`src/rtl/alu_pkg.sv`:
```
// Shared opcode, state and operand-requirement definitions for the pipelined ALU core.
package alu_pkg;

  typedef enum logic [3:0] {
    ArithAdd    = 4'd0,
    ArithSub    = 4'd1,
    ArithAddCin = 4'd2,
    ArithSubCin = 4'd3,
    ArithIncA   = 4'd4,
    ArithDecA   = 4'd5,
    ArithIncB   = 4'd6,
    ArithDecB   = 4'd7,
    ArithCmp    = 4'd8,
    ArithMulInc = 4'd9,
    ArithMulShl = 4'd10
  } arith_cmd_e;

  typedef enum logic [3:0] {
    LogicAnd   = 4'd0,
    LogicNand  = 4'd1,
    LogicOr    = 4'd2,
    LogicNor   = 4'd3,
    LogicXor   = 4'd4,
    LogicXnor  = 4'd5,
    LogicNotA  = 4'd6,
    LogicNotB  = 4'd7,
    LogicShr1A = 4'd8,
    LogicShl1A = 4'd9,
    LogicShr1B = 4'd10,
    LogicShl1B = 4'd11,
    LogicRolAB = 4'd12,
    LogicRorAB = 4'd13
  } logic_cmd_e;

  typedef enum logic [1:0] {StIdle, StWaitA, StWaitB, StMul} state_e;

  // Bit n set: opcode n consumes only that operand.
  localparam logic [15:0] ArithOpAMask = 16'h0030;
  localparam logic [15:0] ArithOpBMask = 16'h00C0;
  localparam logic [15:0] LogicOpAMask = 16'h0340;
  localparam logic [15:0] LogicOpBMask = 16'h0C80;
  localparam logic [3:0]  ArithLastCmd = 4'd10;
  localparam logic [3:0]  LogicLastCmd = 4'd13;

  function automatic logic is_valid_cmd(logic mode, logic [3:0] cmd);
    return mode ? (cmd <= ArithLastCmd) : (cmd <= LogicLastCmd);
  endfunction

  function automatic logic is_op_a(logic mode, logic [3:0] cmd);
    return mode ? ArithOpAMask[cmd] : LogicOpAMask[cmd];
  endfunction

  function automatic logic is_op_b(logic mode, logic [3:0] cmd);
    return mode ? ArithOpBMask[cmd] : LogicOpBMask[cmd];
  endfunction

  function automatic logic is_two_op(logic mode, logic [3:0] cmd);
    return is_valid_cmd(mode, cmd) && !is_op_a(mode, cmd) && !is_op_b(mode, cmd);
  endfunction

endpackage

```
`src/rtl/alu_exec.sv`:
```
// Combinational operation evaluation and flag generation; multiply results are
// staged by the core before presentation.
module alu_exec
  import alu_pkg::*;
#(
  parameter int unsigned W = 8
) (
  input  logic [W-1:0]   a,
  input  logic [W-1:0]   b,
  input  logic           cin,
  input  logic           mode,
  input  logic [3:0]     cmd,
  output logic [2*W-1:0] res,
  output logic           cout,
  output logic           oflow,
  output logic           g,
  output logic           l,
  output logic           e,
  output logic           err,
  output logic           is_mul
);

  localparam int unsigned SHW = $clog2(W);

  logic           carry;
  logic [W:0]     sum;
  logic [W:0]     diff;
  logic [W:0]     a_inc;
  logic [W:0]     b_inc;
  logic [W-1:0]   a_dec;
  logic [W-1:0]   b_dec;
  logic [W-1:0]   a_shl;
  logic [2*W-1:0] prod_inc;
  logic [2*W-1:0] prod_shl;
  logic [SHW-1:0] amt;
  logic           rot_bad;
  logic [W-1:0]   rol_w;
  logic [W-1:0]   ror_w;

  assign carry    = cin & ((cmd == ArithAddCin) || (cmd == ArithSubCin));
  assign sum      = {1'b0, a} + {1'b0, b} + {{W{1'b0}}, carry};
  // Bit W of the difference is the borrow out of a - b - cin.
  assign diff     = {1'b0, a} - {1'b0, b} - {{W{1'b0}}, carry};
  assign a_inc    = {1'b0, a} + {{W{1'b0}}, 1'b1};
  assign b_inc    = {1'b0, b} + {{W{1'b0}}, 1'b1};
  assign a_dec    = a - {{(W-1){1'b0}}, 1'b1};
  assign b_dec    = b - {{(W-1){1'b0}}, 1'b1};
  assign a_shl    = a << 1;
  assign prod_inc = {{(W-1){1'b0}}, a_inc} * {{(W-1){1'b0}}, b_inc};
  assign prod_shl = {{W{1'b0}}, a_shl} * {{W{1'b0}}, b};
  assign amt      = b[SHW-1:0];
  assign rot_bad  = |b[W-1:SHW];
  assign rol_w    = W'(({a, a} << amt) >> W);
  assign ror_w    = W'({a, a} >> amt);

  always_comb begin
    res    = '0;
    cout   = 1'b0;
    oflow  = 1'b0;
    g      = 1'b0;
    l      = 1'b0;
    e      = 1'b0;
    err    = 1'b0;
    is_mul = 1'b0;
    if (mode) begin
      case (cmd)
        ArithAdd, ArithAddCin: begin
          res  = {{(W-1){1'b0}}, sum};
          cout = sum[W];
        end
        ArithSub, ArithSubCin: begin
          res   = {{W{1'b0}}, diff[W-1:0]};
          oflow = diff[W];
        end
        ArithIncA: begin
          res  = {{W{1'b0}}, a_inc[W-1:0]};
          cout = a_inc[W];
        end
        ArithDecA: begin
          res   = {{W{1'b0}}, a_dec};
          oflow = (a == '0);
        end
        ArithIncB: begin
          res  = {{W{1'b0}}, b_inc[W-1:0]};
          cout = b_inc[W];
        end
        ArithDecB: begin
          res   = {{W{1'b0}}, b_dec};
          oflow = (b == '0);
        end
        ArithCmp: begin
          g = (a > b);
          l = (a < b);
          e = (a == b);
        end
        ArithMulInc: begin
          res    = prod_inc;
          is_mul = 1'b1;
        end
        ArithMulShl: begin
          res    = prod_shl;
          is_mul = 1'b1;
        end
        default: err = 1'b1;
      endcase
    end else begin
      case (cmd)
        LogicAnd:   res = {{W{1'b0}}, a & b};
        LogicNand:  res = {{W{1'b0}}, ~(a & b)};
        LogicOr:    res = {{W{1'b0}}, a | b};
        LogicNor:   res = {{W{1'b0}}, ~(a | b)};
        LogicXor:   res = {{W{1'b0}}, a ^ b};
        LogicXnor:  res = {{W{1'b0}}, ~(a ^ b)};
        LogicNotA:  res = {{W{1'b0}}, ~a};
        LogicNotB:  res = {{W{1'b0}}, ~b};
        LogicShr1A: res = {{W{1'b0}}, a >> 1};
        LogicShl1A: res = {{W{1'b0}}, a_shl};
        LogicShr1B: res = {{W{1'b0}}, b >> 1};
        LogicShl1B: res = {{W{1'b0}}, b << 1};
        LogicRolAB: begin
          err = rot_bad;
          res = rot_bad ? '0 : {{W{1'b0}}, rol_w};
        end
        LogicRorAB: begin
          err = rot_bad;
          res = rot_bad ? '0 : {{W{1'b0}}, ror_w};
        end
        default: err = 1'b1;
      endcase
    end
  end

endmodule

```
`src/rtl/alu_pipe_core.sv`:
```
// Parametrised ALU core: operand pairing FSM with timeout, two-cycle multiply
// stage and fully registered outputs.
module alu_pipe_core
  import alu_pkg::*;
#(
  parameter int unsigned W       = 8,
  parameter int unsigned TIMEOUT = 16
) (
  input  logic           clk,
  input  logic           rst,
  input  logic           cen,
  input  logic [W-1:0]   opa,
  input  logic [W-1:0]   opb,
  input  logic           cin,
  input  logic           mode,
  input  logic [3:0]     cmd,
  input  logic [1:0]     inp_valid,
  output logic [2*W-1:0] res,
  output logic           out_valid,
  output logic           busy,
  output logic           oflow,
  output logic           cout,
  output logic           g,
  output logic           l,
  output logic           e,
  output logic           err
);

  localparam int unsigned CW = $clog2(TIMEOUT) + 1;

  state_e         state_q;
  logic [W-1:0]   a_q;
  logic [W-1:0]   b_q;
  logic           cin_q;
  logic           mode_q;
  logic [3:0]     cmd_q;
  logic [CW-1:0]  cnt_q;
  logic [2*W-1:0] mul_q;

  logic [W-1:0]   ex_a;
  logic [W-1:0]   ex_b;
  logic           ex_cin;
  logic           ex_mode;
  logic [3:0]     ex_cmd;
  logic [2*W-1:0] ex_res;
  logic           ex_cout;
  logic           ex_oflow;
  logic           ex_g;
  logic           ex_l;
  logic           ex_e;
  logic           ex_err;
  logic           ex_is_mul;

  logic va;
  logic vb;
  logic in_go;
  logic fire;
  logic timed_out;

  assign va = inp_valid[0];
  assign vb = inp_valid[1];

  // While waiting, the latched operand and its cmd/mode/cin override the bus.
  always_comb begin
    ex_a    = opa;
    ex_b    = opb;
    ex_cin  = cin;
    ex_mode = mode;
    ex_cmd  = cmd;
    case (state_q)
      StWaitA: begin
        ex_b    = b_q;
        ex_cin  = cin_q;
        ex_mode = mode_q;
        ex_cmd  = cmd_q;
      end
      StWaitB: begin
        ex_a    = a_q;
        ex_cin  = cin_q;
        ex_mode = mode_q;
        ex_cmd  = cmd_q;
      end
      default: ;
    endcase
  end

  always_comb begin
    if (!is_valid_cmd(mode, cmd)) begin
      in_go = va | vb;
    end else if (is_op_a(mode, cmd)) begin
      in_go = va;
    end else if (is_op_b(mode, cmd)) begin
      in_go = vb;
    end else begin
      in_go = va & vb;
    end
  end

  always_comb begin
    case (state_q)
      StIdle:  fire = in_go;
      StWaitA: fire = va;
      StWaitB: fire = vb;
      default: fire = 1'b0;
    endcase
  end

  assign timed_out = ((state_q == StWaitA) || (state_q == StWaitB)) && !fire &&
                     (cnt_q == CW'(TIMEOUT - 1));

  alu_exec #(
    .W(W)
  ) u_exec (
    .a      (ex_a),
    .b      (ex_b),
    .cin    (ex_cin),
    .mode   (ex_mode),
    .cmd    (ex_cmd),
    .res    (ex_res),
    .cout   (ex_cout),
    .oflow  (ex_oflow),
    .g      (ex_g),
    .l      (ex_l),
    .e      (ex_e),
    .err    (ex_err),
    .is_mul (ex_is_mul)
  );

  always_ff @(posedge clk) begin
    if (rst) begin
      state_q   <= StIdle;
      a_q       <= '0;
      b_q       <= '0;
      cin_q     <= 1'b0;
      mode_q    <= 1'b0;
      cmd_q     <= '0;
      cnt_q     <= '0;
      mul_q     <= '0;
      res       <= '0;
      out_valid <= 1'b0;
      busy      <= 1'b0;
      oflow     <= 1'b0;
      cout      <= 1'b0;
      g         <= 1'b0;
      l         <= 1'b0;
      e         <= 1'b0;
      err       <= 1'b0;
    end else if (cen) begin
      out_valid <= 1'b0;
      if (state_q == StMul) begin
        res       <= mul_q;
        {cout, oflow, g, l, e, err} <= '0;
        out_valid <= 1'b1;
        busy      <= 1'b0;
        state_q   <= StIdle;
      end else if (fire && ex_is_mul) begin
        mul_q   <= ex_res;
        busy    <= 1'b1;
        state_q <= StMul;
      end else if (fire) begin
        res       <= ex_res;
        cout      <= ex_cout;
        oflow     <= ex_oflow;
        g         <= ex_g;
        l         <= ex_l;
        e         <= ex_e;
        err       <= ex_err;
        out_valid <= 1'b1;
        state_q   <= StIdle;
      end else if (timed_out) begin
        res       <= '0;
        {cout, oflow, g, l, e} <= '0;
        err       <= 1'b1;
        out_valid <= 1'b1;
        state_q   <= StIdle;
      end else if ((state_q == StIdle) && is_two_op(mode, cmd) && (va ^ vb)) begin
        a_q     <= opa;
        b_q     <= opb;
        cin_q   <= cin;
        mode_q  <= mode;
        cmd_q   <= cmd;
        cnt_q   <= '0;
        state_q <= va ? StWaitB : StWaitA;
      end else if (state_q != StIdle) begin
        cnt_q <= cnt_q + CW'(1);
      end
    end
  end

endmodule

```
`config.mk`:
```
export PLATFORM = asap7
export DESIGN_NAME = alu_pipe_core
export DESIGN_NICKNAME = d
export VERILOG_FILES = /design/src/rtl/alu_pkg.sv /design/src/rtl/alu_exec.sv /design/src/rtl/alu_pipe_core.sv
export SDC_FILE = /design/constraint.sdc
export NUM_CORES = 1
export LEC_CHECK = 0
export ABC_AREA = 1
export ABC_CLOCK_PERIOD_IN_PS = 1250
export BUFFER_PORTS_ARGS = -buffer_cell BUFx4_ASAP7_75t_R
export CAP_MARGIN = 0
export CORE_ASPECT_RATIO = 2
export CORE_UTILIZATION = 58
export CORNER = WC
export DETAILED_ROUTE_END_ITERATION = 10
export PLACE_DENSITY = 0.82
export SETUP_SLACK_MARGIN = 50.0
export SYNTH_ARGS = -nofsm -noshare
export SYNTH_HDL_FRONTEND = slang
export SYNTH_SLANG_ARGS = --single-unit
```
`constraint.sdc`:
```
# times in ps, capacitances in fF
create_clock -name clk -period 1250 [get_ports clk]
set_input_delay 125 -clock clk [delete_from_list [all_inputs] [get_ports clk]]
set_output_delay 125 -clock clk [all_outputs]
set_load 2 [all_outputs]
```
==> results of run 1 <==
==> routing by layer <==
metal	global-route usage, %	vias up	part of all wire (%)
M7	0.572	-	0.51
M2	22.6	7660	23
M4	3.31	339	9.1
M1	-	5192	-
M3	38.2	1206	57
M6	0.0354	8	0.085
M5	10.0	11	10
==> registers in the layout (all words and copies together), names as in the netlist, 2 cells and up <==
register,count
a_q,8
state_q,2
res,16
b_q,8
mul_q,16
cmd_q,4
cnt_q,5
==> layout by cell type (no fill, tap or decap), types with 50 or more instances in the layout <==
cell type / count
OA21x2: 58
OAI21x1: 100
DFFHQNx1: 67
BUFx2: 128
NAND2x1: 139
XOR2x2: 53
AND2x2: 112
OA211x2: 51
INVx1: 256
BUFx4: 50
AO21x1: 130
NOR2x1: 149
FAx1: 75
==> power breakdown <==
group	switching, W	leakage (nW)	internal (W)	total, W
Sequential	0.00000434	183	0.0000644	0.0000689
Clock	0.0000242	41.3	0.0000219	0.0000462
Combinational	0.000524	1920	0.000476	0.00100
==> worst max path at each step <==
| stage | from | end | depth (start not counted) |
|---|---|---|---|
| after floorplan | state_q[0] | mul_q[14] | 31 |
| after global placement | state_q[1] | mul_q[14] | 29 |
| after detailed placement | state_q[1] | mul_q[14] | 29 |
| after CTS | state_q[1] | mul_q[14] | 29 |
| after global routing | state_q[1] | mul_q[15] | 29 |
| final | state_q[1] | mul_q[11] | 25 |
==> final cells by class <==
cell class	instances	area share, %
tap	176	2.75
sequential	69	10.8
multi-input combinational	1122	67.5
timing repair buffer	232	11.1
clock buffer	9	0.845
inverter	268	6.45
clock inverter	7	0.595
==> cells by family after synthesis <==
logic type               after synthesis  share of synthesized area, %
AO/OA/AOI/OAI                        453                          30.0
XOR/XNOR                              64                          6.20
adder cells (fa/ha/maj)               78                          9.46
buffers and inverters                384                          12.6
flip-flops                            69                          12.1
AND/OR/NAND/NOR                      527                          29.6
==> worst max-delay path, delay by kind of cell (launching register included) <==
family | cells | cell delay (ps)
AND/OR/NAND/NOR | 5 | 181
buffers and inverters | 7 | 236
flip-flops | 1 | 122
adder cells (fa/ha/maj) | 4 | 288
AO/OA/AOI/OAI | 6 | 234
XOR/XNOR | 3 | 175
==> metrics by stage <==
step	instance area, um2	TNS [ps]	util (%)
final	186	0	65.7
after global routing	186	-165	65.7
after detailed placement	176	-81.1	62.2
after CTS	184	0	64.9
after global placement	176	-17.1	62.2
after floorplan	167	-40.5	-
==> timing repair <==
item                       CTS  global route
setup endpoints to repair    8            11
pin swaps                   58            39
setup buffers               53            21
hold buffers                 0             0
gates resized for setup     18            24
==> metrics.md, run 1 <==
| Metric | Value |
|---|---|
| Status | `complete, no violations` |
| Congestion Overflow GR | `0` |
| Vias/cell | `7.66` |
| Tot Pwr | `0.00112 W` |
| Ratio of cells with drive above 1 in the final layout | `roughly 35%` |
| Total track usage | `between 15 and 20%` |
| RePlAce Congestion | `a little over 0.7` |
| Slowest stage delay, CP | `about 120 ps` |
| Clock Path Buffers | `2` |
| Final setup margin | `between 4 and 5 ps` |
| ANT nets after route | `0` |
| Top post-synthesis cells by area | `DFFHQNx1, FAx1, NOR2x1` |
| Pre-CTS setup slack | `-26.9 ps` |
| Slew @ Worst Pin | `248 ps` |
| Die W | `14.0 um` |
| NumNets Final | `~1.8k` |
| Global-route wire length before repair | `just under 7000 um` |
| Total of max-cap violations | `0` |
| Post-synthesis sequential area ratio | `about 12%` |
| # IOs | `just over 50` |
| Detailed Place HPWL | `3740 um` |
| Kind of start point of the critical path | `flip-flop` |
| Final worst path period share | `roughly 100%` |
| Non-Filler Instances | `approximately 1.9k` |
| PD cells | `between 5000 and 6000 nW/um2` |
| Worst flop-to-flop path endpoint | `mul_q[11]` |
| CP arrival | `1321 ps` |
| Final min period | `between 1000 and 1500 ps` |
| Clk Latency, worst-skew pair | `~83 ps` |
| Largest net degree at the start of global routing | `52` |
| Sink Count | `69` |
| Die area | `362 um2` |
| Worst hold slack | `just over 90 ps` |
| DIE HEIGHT | `between 20 and 30 um` |
| Critical Path RT | `1326 ps` |
| Number of hold violations in the final report | `0` |
| N_diodes | `0` |
| Slowest CP cell | `DFFHQNx2` |
| Hold Crit Class | `flip-flop to flip-flop` |
| Slew HR | `a little under a quarter` |
| M3 wire length | `around 2700 um` |
| Synth warnings | `1` |
| Critical Path Most Common Cell | `FAx1` |
| Vias in the first global route | `13.8k` |
| WL/cell | `~2.5 um` |
| Crit path kind | `flip-flop to flip-flop` |
| Synth top cells by count | `INVx1, NOR2x1, NAND2x1, AO21x1, AND2x2` |
| Share of synthesized registers carrying an async set or reset | `0%` |
| WL M4 | `roughly 430 um` |
| IO buf count | `50` |
| Number of DRC markers in iteration 0 | `~380` |
| Area Growth Syn to Fin | `12.2%` |
| Worst setup EP type | `flip-flop` |
| Hold Crit Start | `res[0]` |
| Mapped Cells | `between 1.5k and 2k` |
| Max-slew violations | `0` |
| Leading area contributor after synthesis | `DFFHQNx1` |
| Final setup viols | `0` |
| Hold depth | `1` |
| Fmax | `roughly 0.8 GHz` |
| Via count | `14.4k` |
| RSZ-0062 raised after global routing | `yes` |
| Post-synthesis cell type count | `43` |
| H-tree Lvls | `3` |
| Clock slew at reported path FFs | `around 28 ps` |
| Top-count cell post-synth | `INVx1` |
| Leakage | `about 2100 nW` |
| Post-synth top flop | `DFFHQNx1` |
| CTS root buffer | `BUFx8` |
| Fillers | `around 1.4k` |
| Reg2reg path depth | `25` |
| Footprint of the multi-input gates | `between 100 and 150 um2` |
| Avg Inst Size Synth | `0.105 um2` |
| Inserted Clock Buffers | `9` |
| R2R Setup Slk | `between 4 and 5 ps` |
| Final Skew | `5.69 ps` |
| Critical R2R Launch | `state_q[1]` |
| Post-Syn Nets | `between 1.5k and 2k` |
| Synth top area share | `~12%` |
| Peak VDD IR | `about 4700 uV` |
| Synth Cell Area | `166 um2` |
| Yosys reg bits | `69` |
| DR DRC count | `0` |
| Pre-antenna DRT Iters | `4` |
| Post-Place Cells | `approximately 1.8k` |
| Wire length on M2 | `between 1000 and 1500 um` |
| Placeable Area | `284 um2` |
| CTS tree | `built` |
| Initial Util | `between 50% and 60%` |
| Row cnt | `slightly below 90` |
| CP Max Fanout | `6` |
| Hold endpoint | `res[0]` |
| DRT Wirelength | `around 4700 um` |
| Register Area | `between 20 and 25 um2` |
(Power assumes the default switching activity.)
==> inputs of run 2 (changes only) <==
Settings changed: ABC_CLOCK_PERIOD_IN_PS 1250 to 1152, CORE_UTILIZATION 58 to 60, PLACE_DENSITY 0.82 to 0.81.
Clock period 1250 ps to 1152 ps, I/O delays scaled along.
==> metrics.md, run 2 (synthesized netlist as in run 1, its figures left out) <==
| Metric | Value |
|---|---|
| Status | `finished with violations (was complete, no violations)` |
| Failing checks | `negative setup slack` |
| Final Skew | `5.64 ps (was 5.69 ps)` |
| Row cnt | `86 (was 88)` |
| Dpl cell area | `187 um2 (was 176 um2)` |
| Crit path kind | `flip-flop to flip-flop (unchanged)` |
| Vias in the first global route | `14.2k (was 13.8k)` |
| H-tree Lvls | `3 (unchanged)` |
| Initial Util | `61.0% (was 58.6%)` |
| Congestion Overflow GR | `0 (unchanged)` |
| DR DRC count | `0 (unchanged)` |
| Die area | `351 um2 (was 362 um2)` |
| Global-route wire length before repair | `7010 um (was 6950 um)` |
| Leakage | `2310 nW (was 2140 nW)` |
| WL/cell | `2.35 um (was 2.49 um)` |
| Slowest stage delay, CP | `125 ps (was 122 ps)` |
| WL M4 | `406 um (was 427 um)` |
| Worst setup EP type | `flip-flop (unchanged)` |
| CP arrival | `1327 ps (was 1321 ps)` |
| Area Growth Syn to Fin | `18.0% (was 12.2%)` |
| Hold Crit Class | `input port to flip-flop (was flip-flop to flip-flop)` |
| Sink Count | `69 (unchanged)` |
| PD cells | `6580 nW/um2 (was 5990 nW/um2)` |
| Placeable Area | `272 um2 (was 284 um2)` |
| Total of max-cap violations | `0 (unchanged)` |
| Largest net degree at the start of global routing | `52 (unchanged)` |
| Clock slew at reported path FFs | `27 ps (was 28 ps)` |
| CP Max Fanout | `5 (was 6)` |
| Peak VDD IR | `4340 uV (was 4730 uV)` |
| CTS tree | `built (unchanged)` |
| Vias/cell | `7.37 (was 7.66)` |
| Hold Crit Start | `rst (was res[0])` |
| R2R Setup Slk | `-115 ps (was 4 ps)` |
| Pre-antenna DRT Iters | `4 (unchanged)` |
| Die W | `13.8 um (was 14.0 um)` |
| Clk Latency, worst-skew pair | `84 ps (was 83 ps)` |
| Commonest non-fill, non-tap cells in the layout | `INVx1, BUFx2, NOR2x1 (was INVx1, NOR2x1, NAND2x1)` |
| Slowest CP cell | `DFFHQNx2 (unchanged)` |
| Wire length on M2 | `1120 um (was 1080 um)` |
| Top Registers | `mul_q (16), res (16) (unchanged)` |
| M3 wire length | `2700 um (was 2670 um)` |
| Via count | `14.8k (was 14.4k)` |
| RSZ-0062 raised after global routing | `yes (unchanged)` |
| ANT nets after route | `0 (unchanged)` |
| Hold-fix buffers, CTS | `0 (unchanged)` |
| RePlAce Congestion | `0.716 (was 0.713)` |
| Hold depth | `2 (was 1)` |
| # IOs | `51 (unchanged)` |
| CTS root buffer | `BUFx8 (unchanged)` |
| DRT Wirelength | `4720 um (was 4690 um)` |
| Worst flop-to-flop path endpoint | `mul_q[14] (was mul_q[11])` |
| Reg2reg path depth | `31 (was 25)` |
| Ratio of cells with drive above 1 in the final layout | `38.9% (was 34.6%)` |
| Slew HR | `18.5% (was 22.5%)` |
| Final setup margin | `-115 ps (was 4.35 ps)` |
| Critical Path RT | `1212 ps (was 1326 ps)` |
| Critical R2R Launch | `state_q[0] (was state_q[1])` |
| N_diodes | `0 (unchanged)` |
| Clock Path Buffers | `2 (unchanged)` |
| Final worst path period share | `110% (was 99.7%)` |
| Tot Pwr | `0.00129 W (was 0.00112 W)` |
| Max-slew violations | `0 (unchanged)` |
| Post-route cell area | `196 um2 (was 186 um2)` |
| Fmax | `0.790 GHz (was 0.803 GHz)` |
| Most common cell after layout, fill and taps aside | `INVx1 (unchanged)` |
| Final setup viols | `12 (was 0)` |
| DIE HEIGHT | `25.5 um (was 25.9 um)` |
| Slew @ Worst Pin | `261 ps (was 248 ps)` |
| Detailed Place HPWL | `3830 um (was 3740 um)` |
| NumNets Final | `1930 (was 1804)` |
| Number of hold violations in the final report | `0 (unchanged)` |
| Kind of start point of the critical path | `flip-flop (unchanged)` |
| Hold endpoint | `res[0] (unchanged)` |
| IO buf count | `50 (unchanged)` |
| Number of DRC markers in iteration 0 | `261 (was 377)` |
| Final min period | `1267 ps (was 1246 ps)` |
| Inserted Clock Buffers | `9 (unchanged)` |
| Total track usage | `16.0% (was 15.5%)` |
run 2: cell types whose count changed in the layout (fill, tap and decap cells not counted), sizes merged:
cell	previous run	this run
BUF	241	365
NAND2	150	152
run 2: where the power goes:
group,switching [W],internal (W)
Combinational,0.000586,0.000575
Clock,0.0000262,0.0000238
Sequential,0.00000462,0.0000698
run 2: layout make-up:
class,instances,area (um2)
multi-input combinational,1124,126
timing repair buffer,356,30.1
sequential,69,20.1
fill,1301,76.2
clock inverter,7,1.11
clock buffer,9,1.57
inverter,268,12.0
tap,172,5.02
run 2: layer usage:
| layer | track usage (%) | part of all wire (%) | vias to the layer above |
|---|---|---|---|
| M3 | 39.6 | 57 | 1094 |
| M2 | 23.8 | 24 | 7901 |
| M6 | 0.0896 | 0.085 | 8 |
| M7 | 0.690 | 0.51 | - |
| M5 | 9.54 | 10 | 10 |
| M1 | - | - | 5443 |
| M4 | 3.31 | 8.6 | 329 |
run 2: timing repair:
item                                    in CTS  in global routing
setup buffers                               28                 28
gates resized for setup                     20                 23
pin swaps                                   46                 49
endpoints found under the setup margin      16                 18
gates cloned                                 2                  1
run 2: metrics by stage:
| stage | utilization (%) | instances | hold slack (ps) | setup TNS [ps] | setup slack (ps) |
|---|---|---|---|---|---|
| finish | 72.0 | 2005 | 89.7 | -899 | -115 |
| global route | 72.0 | 2005 | 87.4 | -1185 | -142 |
| CTS | 70.9 | 1976 | 86.4 | -487 | -71.9 |
| detailed placement | 68.7 | 1930 | 92.7 | -554 | -105 |
| global placement | 68.7 | 1930 | 93.0 | -350 | -83.8 |
| floorplan | - | 1575 | 85.9 | -603 | -119 |
run 2: worst max-delay path by stage:
stage | startpoint | slack, ps | to
finish | state_q[0] | -115 | mul_q[14]
detailed placement | state_q[1] | -105 | mul_q[14]
global placement | state_q[1] | -84 | mul_q[14]
floorplan | state_q[0] | -119 | mul_q[14]
CTS | state_q[1] | -72 | mul_q[11]
global route | state_q[0] | -142 | mul_q[14]
run 2: worst max-delay path: cells and delay by family, from the launching register on:
kind	cells	cell delay (ps)
xor gates and xnor gates	1	50
adders and majority gates	4	289
DFF	1	125
and+or+nand+nor	9	282
buffers and inverters	8	231
AOI/OAI and AO/OA	9	258
==> inputs of run 3 (changes only) <==
Settings changed: BUFFER_PORTS_ARGS -buffer_cell BUFx4_ASAP7_75t_R to not set, CORE_ASPECT_RATIO 2 to 0.5, DONT_BUFFER_PORTS set to 1, PLACE_DENSITY 0.81 to 0.79, SKIP_CTS_REPAIR_TIMING set to 1.
==> metrics.md, run 3 (synthesized netlist as in run 1, its figures left out) <==
| Metric | Value |
|---|---|
| Area Growth Syn to Fin | `10.5% (was 18.0%)` |
| Initial Util | `60.9% (was 61.0%)` |
| Number of hold violations in the final report | `0 (unchanged)` |
| Final Skew | `7.32 ps (was 5.64 ps)` |
| Slowest stage delay, CP | `121 ps (was 125 ps)` |
| Failing checks | `negative setup slack (unchanged)` |
| Wire length on M2 | `1330 um (was 1120 um)` |
| Final worst path period share | `108% (was 110%)` |
| Vias/cell | `7.86 (was 7.37)` |
| H-tree Lvls | `3 (unchanged)` |
| WL/cell | `2.32 um (was 2.35 um)` |
| Status | `finished with violations (unchanged)` |
| IO buf count | `0 (was 50)` |
| # IOs | `51 (unchanged)` |
| Fmax | `0.801 GHz (was 0.790 GHz)` |
| Pre-antenna DRT Iters | `4 (unchanged)` |
| NumNets Final | `1833 (was 1930)` |
| Most common cell after layout, fill and taps aside | `INVx1 (unchanged)` |
| Final setup margin | `-96.0 ps (was -115 ps)` |
| Critical Path RT | `1208 ps (was 1212 ps)` |
| DRT Wirelength | `4230 um (was 4720 um)` |
| Dpl cell area | `178 um2 (was 187 um2)` |
| Crit path kind | `flip-flop to flip-flop (unchanged)` |
| Slew @ Worst Pin | `252 ps (was 261 ps)` |
| Global-route wire length before repair | `6590 um (was 7010 um)` |
| Total of max-cap violations | `0 (unchanged)` |
| CP Max Fanout | `9 (was 5)` |
| DR DRC count | `0 (unchanged)` |
| Slew HR | `21.3% (was 18.5%)` |
| Hold Crit Class | `input port to flip-flop (unchanged)` |
| M3 wire length | `2050 um (was 2700 um)` |
| Pre-CTS setup slack | `-126 ps (was -105 ps)` |
| Bufs and invs on worst path | `8 (unchanged)` |
| Critical Path Most Common Cell | `INVx1` |
| Row cnt | `43 (was 86)` |
| Clock Path Buffers | `2 (unchanged)` |
| Total track usage | `14.5% (was 16.0%)` |
| Top Registers | `mul_q (16), res (16) (unchanged)` |
| ANT nets after route | `0 (unchanged)` |
| Commonest non-fill, non-tap cells in the layout | `INVx1, BUFx2, NOR2x1 (unchanged)` |
| Congestion Overflow GR | `0 (unchanged)` |
| Clock slew at reported path FFs | `24 ps (was 27 ps)` |
| Post-route cell area | `183 um2 (was 196 um2)` |
| Detailed Place HPWL | `3530 um (was 3830 um)` |
| RePlAce Congestion | `0.676 (was 0.716)` |
| DIE HEIGHT | `13.8 um (was 25.5 um)` |
| Worst setup EP type | `flip-flop (unchanged)` |
| Max-slew violations | `0 (unchanged)` |
| PD cells | `6690 nW/um2 (was 6580 nW/um2)` |
| Inserted Clock Buffers | `9 (unchanged)` |
| Clk Latency, worst-skew pair | `81 ps (was 84 ps)` |
| Ratio of cells with drive above 1 in the final layout | `35.3% (was 38.9%)` |
| Final setup viols | `11 (was 12)` |
| Die W | `25.5 um (was 13.8 um)` |
| Number of DRC markers in iteration 0 | `328 (was 261)` |
| Vias in the first global route | `13.0k (was 14.2k)` |
| Final min period | `1248 ps (was 1267 ps)` |
| CTS tree | `built (unchanged)` |
| RSZ-0062 raised after global routing | `yes (unchanged)` |
| Die area | `351 um2 (unchanged)` |
| N_diodes | `0 (unchanged)` |
| Via count | `14.3k (was 14.8k)` |
| Largest net degree at the start of global routing | `52 (unchanged)` |
| CTS root buffer | `BUFx8 (unchanged)` |
| Leakage | `2100 nW (was 2310 nW)` |
| TNS Setup | `-561 ps (was -899 ps)` |
| Kind of start point of the critical path | `flip-flop (unchanged)` |
| Placeable Area | `273 um2 (was 272 um2)` |
| Sink Count | `69 (unchanged)` |
| WL M4 | `736 um (was 406 um)` |
| Slowest CP cell | `DFFHQNx2 (unchanged)` |
| Peak VDD IR | `3580 uV (was 4340 uV)` |
| DR top layer | `M6 (was M7)` |
| CP top delay family | `adder cells (unchanged)` |
| CP arrival | `1304 ps (was 1327 ps)` |
## run 3: path summary, 6_finish.rpt
check        startpoint         to  slack (ps)  cells past startpoint
max reg2reg  state_q[1]  mul_q[14]         -96                     30
min reg2reg      res[0]     res[0]          96                      1
max          state_q[1]  mul_q[14]         -96                     30
min                 rst     res[0]          31                      1
## run 3: metal layers
layer / track usage, % / vias to the layer above
M5: 2.03 / 16
M2: 34.1 / 7570
M1: - / 5246
M4: 4.67 / 140
M3: 29.1 / 1338
M7: 0 / -
M6: 0.749 / 0
## run 3: through the flow
step,total power (W),hold slack (ps),instances,util (%)
global route,0.00128,28.9,1821,67.3
CTS,0.00120,27.5,1797,66.4
floorplan,0.000913,85.9,1575,-
detailed placement,0.00114,93.0,1782,65.3
global placement,0.00112,89.0,1782,65.3
finish,0.00123,31.3,1821,67.3
## run 3: cell type report
cell class / instances / area (um2)
multi-input cells: 1122 / 125
fillers: 1334 / 89.3
repair buffers: 261 / 20.4
flip-flops and latches: 69 / 20.1
inverters: 268 / 12.0
clock buffers: 15 / 3.05
well taps: 86 / 2.51
## run 3: report_power, final
part | internal, W | switching, W
sequential | 0.0000699 | 0.00000461
combinational | 0.000531 | 0.000557
clock | 0.0000419 | 0.0000216
## run 3: worst reg2reg max path: cells and delay by family (launching register included)
| family | cells | stage delay (ps) |
|---|---|---|
| buf+inv | 8 | 223 |
| flops | 1 | 121 |
| simple gates | 7 | 188 |
| fa+ha+maj | 4 | 324 |
| xor+xnor | 2 | 101 |
| compound gates | 9 | 269 |
